==> src/rtl/act_pipe_unit.sv <==
// act_pipe_unit: 3-stage multi-lane scale/clamp + activation pipeline.
// Optional saturation beat counter enabled by defining ACT_SAT_CNT_EN.
module act_pipe_unit #(
    parameter int IN_WIDTH  = 32,
    parameter int OUT_WIDTH = 16,
    parameter int LANES     = 8,
    parameter int IN_FRAC   = 16
) (
    input  logic                       clk,
    input  logic                       rst_n,
    input  logic                       s_valid,
    output logic                       s_ready,
    input  logic [LANES*IN_WIDTH-1:0]  s_data,
    input  logic [2:0]                 cfg_act,
    input  logic [3:0]                 cfg_leaky_shift,
    output logic                       m_valid,
    input  logic                       m_ready,
    output logic [LANES*OUT_WIDTH-1:0] m_data,
    input  logic                       sat_clr,
    output logic [15:0]                sat_count
);

    localparam int SH = IN_FRAC - 8;
    localparam int W  = OUT_WIDTH;

    localparam logic signed [W-1:0] MAXV = {1'b0, {(W-1){1'b1}}};
    localparam logic signed [W-1:0] MINV = {1'b1, {(W-1){1'b0}}};
    localparam logic signed [W-1:0] POS8 = W'(2048);
    localparam logic signed [W-1:0] NEG8 = -POS8;

    localparam logic [2:0] ACT_NONE  = 3'd0;
    localparam logic [2:0] ACT_RELU  = 3'd1;
    localparam logic [2:0] ACT_LEAKY = 3'd2;
    localparam logic [2:0] ACT_SIG   = 3'd3;
    localparam logic [2:0] ACT_TANH  = 3'd4;

    function automatic logic [8:0] lut(input logic [4:0] i);
        case (i)
            5'd0:    lut = 9'd0;
            5'd1:    lut = 9'd0;
            5'd2:    lut = 9'd1;
            5'd3:    lut = 9'd2;
            5'd4:    lut = 9'd5;
            5'd5:    lut = 9'd12;
            5'd6:    lut = 9'd31;
            5'd7:    lut = 9'd69;
            5'd8:    lut = 9'd128;
            5'd9:    lut = 9'd187;
            5'd10:   lut = 9'd225;
            5'd11:   lut = 9'd244;
            5'd12:   lut = 9'd251;
            5'd13:   lut = 9'd254;
            5'd14:   lut = 9'd255;
            default: lut = 9'd256;
        endcase
    endfunction

    logic en;
    assign en      = !m_valid || m_ready;
    assign s_ready = en;

    // S1: scale and clamp
    logic signed [IN_WIDTH-1:0] xw_d  [LANES];
    logic        [W:0]          dbl_d [LANES];
    logic signed [W-1:0]        x_d   [LANES];
    logic signed [W-1:0]        x2_d  [LANES];
    logic        [LANES-1:0]    sat_d;

    always_comb begin
        sat_d = '0;
        for (int i = 0; i < LANES; i++) begin
            xw_d[i] = $signed(s_data[i*IN_WIDTH +: IN_WIDTH]) >>> SH;
            sat_d[i] = !((&xw_d[i][IN_WIDTH-1:W-1]) ||
                         !(|xw_d[i][IN_WIDTH-1:W-1]));
            if (sat_d[i])
                x_d[i] = xw_d[i][IN_WIDTH-1] ? MINV : MAXV;
            else
                x_d[i] = xw_d[i][W-1:0];
            dbl_d[i] = {x_d[i], 1'b0};
            if (dbl_d[i][W] != dbl_d[i][W-1])
                x2_d[i] = dbl_d[i][W] ? MINV : MAXV;
            else
                x2_d[i] = dbl_d[i][W-1:0];
        end
    end

    logic                v1_q;
    logic [2:0]          m1_q;
    logic [3:0]          sh1_q;
    logic                sat1_q;
    logic signed [W-1:0] x1_q  [LANES];
    logic signed [W-1:0] x21_q [LANES];

    // S2: segment select
    logic signed [W-1:0] a_d  [LANES];
    logic                hi_d [LANES];
    logic                lo_d [LANES];
    logic [3:0]          k_d  [LANES];
    logic [7:0]          f_d  [LANES];

    always_comb begin
        for (int i = 0; i < LANES; i++) begin
            a_d[i]  = (m1_q == ACT_TANH) ? x21_q[i] : x1_q[i];
            hi_d[i] = a_d[i] >= POS8;
            lo_d[i] = a_d[i] < NEG8;
            k_d[i]  = {~a_d[i][11], a_d[i][10:8]};
            f_d[i]  = a_d[i][7:0];
        end
    end

    logic                v2_q;
    logic [2:0]          m2_q;
    logic [3:0]          sh2_q;
    logic signed [W-1:0] x2q  [LANES];
    logic                hi2q [LANES];
    logic                lo2q [LANES];
    logic [3:0]          k2q  [LANES];
    logic [7:0]          f2q  [LANES];

    // S3: activation output
    logic [8:0]           lo_v [LANES];
    logic [8:0]           hi_v [LANES];
    logic [16:0]          prod [LANES];
    logic [8:0]           y    [LANES];
    logic [10:0]          t    [LANES];
    logic [LANES*W-1:0]   res_d;

    always_comb begin
        res_d = '0;
        for (int i = 0; i < LANES; i++) begin
            lo_v[i] = lut({1'b0, k2q[i]});
            hi_v[i] = lut({1'b0, k2q[i]} + 5'd1);
            prod[i] = 17'(hi_v[i] - lo_v[i]) * 17'(f2q[i]);
            y[i]    = lo_v[i] + 9'(prod[i] >> 8);
            if (hi2q[i])
                y[i] = 9'd256;
            else if (lo2q[i])
                y[i] = 9'd0;
            t[i] = {1'b0, y[i], 1'b0} - 11'd256;
            case (m2_q)
                ACT_RELU:
                    res_d[i*W +: W] = x2q[i][W-1] ? '0 : x2q[i];
                ACT_LEAKY:
                    res_d[i*W +: W] = x2q[i][W-1] ? (x2q[i] >>> sh2_q)
                                                  : x2q[i];
                ACT_SIG:
                    res_d[i*W +: W] = {{(W-9){1'b0}}, y[i]};
                ACT_TANH:
                    res_d[i*W +: W] = {{(W-11){t[i][10]}}, t[i]};
                default:
                    res_d[i*W +: W] = x2q[i];
            endcase
        end
    end

    always_ff @(posedge clk or negedge rst_n) begin
        if (!rst_n) begin
            v1_q    <= 1'b0;
            m1_q    <= ACT_NONE;
            sh1_q   <= '0;
            sat1_q  <= 1'b0;
            x1_q    <= '{default: '0};
            x21_q   <= '{default: '0};
            v2_q    <= 1'b0;
            m2_q    <= ACT_NONE;
            sh2_q   <= '0;
            x2q     <= '{default: '0};
            hi2q    <= '{default: 1'b0};
            lo2q    <= '{default: 1'b0};
            k2q     <= '{default: '0};
            f2q     <= '{default: '0};
            m_valid <= 1'b0;
            m_data  <= '0;
        end else if (en) begin
            v1_q    <= s_valid;
            m1_q    <= cfg_act;
            sh1_q   <= cfg_leaky_shift;
            sat1_q  <= |sat_d;
            x1_q    <= x_d;
            x21_q   <= x2_d;
            v2_q    <= v1_q;
            m2_q    <= m1_q;
            sh2_q   <= sh1_q;
            x2q     <= x1_q;
            hi2q    <= hi_d;
            lo2q    <= lo_d;
            k2q     <= k_d;
            f2q     <= f_d;
            m_valid <= v2_q;
            m_data  <= res_d;
        end
    end

`ifdef ACT_SAT_CNT_EN
    logic [15:0] cnt_q;

    always_ff @(posedge clk or negedge rst_n) begin
        if (!rst_n)
            cnt_q <= '0;
        else if (sat_clr)
            cnt_q <= '0;
        else if (en && v1_q && sat1_q && cnt_q != 16'hFFFF)
            cnt_q <= cnt_q + 16'd1;
    end

    assign sat_count = cnt_q;
`else
    logic unused_sat;
    assign unused_sat = sat_clr ^ sat1_q;
    assign sat_count  = '0;
`endif

endmodule

==> config.mk <==
export PLATFORM = ihp-sg13g2
export DESIGN_NAME = act_pipe_unit
export DESIGN_NICKNAME = d
export VERILOG_FILES = /design/src/rtl/act_pipe_unit.sv
export SDC_FILE = /design/constraint.sdc
export NUM_CORES = 2
export LEC_CHECK = 0
export BUFFER_PORTS_ARGS = -buffer_cell sg13g2_buf_2
export CORE_AREA = 35 35 500 503
export DETAILED_ROUTE_END_ITERATION = 12
export DIE_AREA = 0 0 535 538
export GPL_ROUTABILITY_DRIVEN = 0
export PLACE_DENSITY = 0.7
export SETUP_SLACK_MARGIN = 0.05
export SLEW_MARGIN = 20
export SYNTH_ARGS = -nofsm -noshare
export SYNTH_HDL_FRONTEND = slang
export SYNTH_SLANG_ARGS = --single-unit
export TNS_END_PERCENT = 10
==> constraint.sdc <==
create_clock -name clk -period 4.54 [get_ports clk]
set_clock_uncertainty 0.1 [all_clocks]
set_input_delay 0.681 -clock clk [delete_from_list [all_inputs] [get_ports clk]]
set_output_delay 0.681 -clock clk [all_outputs]
set_load 0.1 [all_outputs]
==> flow_metrics.env <==
export IMPL_outcome="finished, violations left"
export IMPL_failed_checks="max-fanout violations"
export IMPL_rows=123
export IMPL_setup_viol_count_final=0
export IMPL_cts_tree="done"
export IMPL_period_share=0.931
export IMPL_fin_cells=8108
export IMPL_power_total_mw=38.7
export IMPL_ys_warn_count=1
export IMPL_avgSynthCellArea_um2=13.3
export IMPL_slowest_stage="nand3_1"
export IMPL_num_vias=57600
export IMPL_drive_gt1_frac=0.0662
export IMPL_cts_num_sinks=633
export IMPL_drv_slew=0
export IMPL_cts_hold_buf=0
export IMPL_final_setup_worst_slack_ps=314
export IMPL_end_kind="flop"
export IMPL_seqCellArea_um2=31000
export IMPL_ys_ff_latch=633
export IMPL_synthFlopType="dfrbpq_1"
export IMPL_n_fill_cell=12800
export IMPL_start_util=0.498
export IMPL_crit_chain="buf_1 -> buf_1 -> or2_1 -> o21ai_1 -> a22oi_1 -> nand4_1 -> o21ai_1 -> a22oi_1 -> o21ai_1 -> nand3_1 -> a221oi_1 -> a221oi_1 -> nor4_2 -> a221oi_1 -> nor2_1 -> nor4_1 -> nor4_2 -> and3_2 -> xnor2_1 -> a221oi_1 -> a21oi_1"
export IMPL_crit_top_cell="a221oi_1"
export IMPL_setup_worst_path_start_class="flop"
export IMPL_die_w_um=535
export IMPL_netlist_cell_type_count=44
export IMPL_worstSetupPathType="flop to flop"
export IMPL_drt_iter0_markers=4126
export IMPL_numCtsBuffers=97
export IMPL_tns_ps=0
export IMPL_clock_latency_ps=360
export IMPL_cp_arrival_ps=4340
export IMPL_syn_to_final_growth_pct=1.10
export IMPL_antenna_found_initial=1
export IMPL_tightestPinTransition_ps=871
export IMPL_synthCells=8099
export IMPL_portBuffers=332
export IMPL_grt_ovfl_total=0
export IMPL_cts_buffer_depth=3
export IMPL_p_leak_nw=7250
export IMPL_die_h_um=538
export IMPL_taps=0
export IMPL_place_worst_setup_slack_ps=411
export IMPL_finalHoldViolCount=0
export IMPL_grt_use_total=0.109
export IMPL_clkSlewWorstSetupHoldPaths_ps=20
export IMPL_cp_depth=21
export IMPL_critPathTopFamily="simple AND/OR/NAND/NOR gates"
export IMPL_drv_fanout=1
export IMPL_hold_slack_ps=183
export IMPL_drtAntennaViolNets=0
export IMPL_io_pin_count=414
export IMPL_netlist_area_um2=108000
export IMPL_hpwlAfterDp_um=208000
export IMPL_multi_input_area_um2=62200
export IMPL_drt_wl_total_um=256000
export IMPL_holdPathStages=2
export IMPL_p_per_area_nw_per_um2=356
export IMPL_ys_seq_area_frac=0.288
export IMPL_final_nets=8376
export IMPL_max_cap_viol_count=0
export IMPL_cp_required_ps=4660
export IMPL_fmax_mhz=237
export IMPL_placed_cells=8007
export IMPL_drt_pre_antenna_iters=5
export IMPL_antenna_cells=0
export IMPL_crit_fanout=8
export IMPL_root_buffer="buf_16"
export IMPL_design_core_area_um2=216000
export IMPL_final_util=0.503
export IMPL_hold_path_class="flop to flop"
export IMPL_crit_buf_inv=2
export IMPL_r2r_cells=21
export IMPL_grt_max_degree=17
export IMPL_dpl_cell_area_um2=104000
export IMPL_htree_num_levels=4
export IMPL_drt_vias_per_instance=7.11
export IMPL_fin_crit_ps=4230
export IMPL_die_area_um2=288000
export IMPL_final_area_um2=109000
export IMPL_drcViolationCount=0
export IMPL_wire_per_inst_um=31.5
export IMPL_rsz0062_at_grt="true"
export IMPL_max_slew_margin_rel=0.653
export IMPL_first_global_vias=55100
export IMPL_grt_pass1_wl_um=385000
export IMPL_vdd_drop_max_uv=13000
export IMPL_max_stage_delay_ps=290
[worst min-delay path, delay by kind of cell (launching register included)]
kind	cells	cell delay (ps)
flops	1	170
compound gates	1	40
simple gates	1	40
[registers in the layout (all words and copies together) (netlist names), 3 cells and up]
register and cells:
hi2q 8, sh1_q 4, sh2_q 4, k2q 32, m2_q 3, x1_q 128, lo2q 8, f2q 64
x2q 128, m_data 128, x21_q 120, m1_q 3
[cells by family after synthesis]
| family | count (synthesis) | synth area share |
|---|---|---|
| flops | 633 | 0.288 |
| compound gates | 2367 | 0.228 |
| simple gates | 2630 | 0.213 |
| buf+inv | 1604 | 0.133 |
| mux | 546 | 0.0951 |
| xor+xnor | 318 | 0.0429 |
| other cells | 1 | 0.0000675 |
[power by group]
group          switching [mW]  total, mW  internal, mW
registers                1.18       11.0          9.85
logic                    14.5       22.8          8.30
clock network            1.71       4.85          3.14
[cells in the final DEF (no fill, tap or decap), types with 118 or more instances in the layout]
cell / instances
and2_1: 228
mux2_1: 529
a21o_1: 221
o21ai_1: 915
or2_1: 118
nor3_1: 156
xnor2_1: 237
nand2b_1: 190
nand2_1: 795
dfrbpq_1: 633
nor2_1: 394
nor2b_1: 161
buf_2: 344
buf_1: 819
a22oi_1: 251
inv_1: 320
a221oi_1: 300
a21oi_1: 659
nand3_1: 235
[synth_stat cells, types with 14 or more instances]
| cell | count | share of area |
|---|---|---|
| nor2_2 | 14 | 0.0014 |
| mux2_1 | 529 | 0.089 |
| inv_2 | 14 | 0.00094 |
| nor4_1 | 48 | 0.0049 |
| inv_1 | 319 | 0.016 |
| a21oi_1 | 659 | 0.056 |
| buf_1 | 814 | 0.055 |
| nor2_1 | 394 | 0.027 |
| a221oi_1 | 300 | 0.040 |
| mux4_1 | 16 | 0.0057 |
| or3_1 | 42 | 0.0050 |
| and3_1 | 40 | 0.0047 |
| nor3_1 | 156 | 0.013 |
| xnor2_1 | 237 | 0.032 |
| xor2_1 | 81 | 0.011 |
| and2_1 | 228 | 0.019 |
| a21oi_2 | 19 | 0.0026 |
| dfrbpq_1 | 633 | 0.29 |
| buf_2 | 222 | 0.019 |
| nand3b_1 | 60 | 0.0071 |
| o21ai_1 | 915 | 0.077 |
| buf_8 | 86 | 0.019 |
| a22oi_1 | 251 | 0.025 |
| and4_1 | 23 | 0.0031 |
| nand2_1 | 795 | 0.054 |
| or2_1 | 118 | 0.010 |
| a21o_1 | 221 | 0.026 |
| nand2b_1 | 190 | 0.016 |
| nor2b_1 | 161 | 0.014 |
| nand4_1 | 75 | 0.0076 |
| nand3_1 | 235 | 0.020 |
| buf_4 | 135 | 0.018 |
[worst paths after layout]
check	startpoint	endpoint	slack, ps
setup / recovery	k2q[31]$_DFFE_PN0P_	m_data[5]$_DFFE_PN0P_	310
hold / removal	x21_q[68]$_DFFE_PN0P_	x21_q[68]$_DFFE_PN0P_	180
setup reg to reg	k2q[31]$_DFFE_PN0P_	m_data[5]$_DFFE_PN0P_	310
hold reg to reg	x21_q[68]$_DFFE_PN0P_	x21_q[68]$_DFFE_PN0P_	180
max in group asynchronous	rst_n	x21_q[52]$_DFFE_PN0P_	2420
min in group asynchronous	rst_n	x2q[19]$_DFFE_PN0P_	740
[layer usage]
metal / routed length, um / share of wire / global-route usage
Metal5: 315 / 0.0012 / 0
Metal3: 118000 / 0.46 / 0.182
Metal2: 122000 / 0.48 / 0.259
Metal4: 15400 / 0.060 / 0.00382
[layout make-up]
class	instances	share of cell area
clock inverter	1	0.0000501
timing repair buffer	1164	0.0835
inverter	335	0.0171
clock buffer	98	0.0409
tie	16	0.00107
sequential	633	0.285
multi-input combinational	5861	0.572
[timing repair]
action | 4_1_cts | 5_1_grt
endpoints found under the setup margin | 0 | 6
setup buffers | 0 | 2
resized for setup | 0 | 0
(Power assumes the default switching activity.)
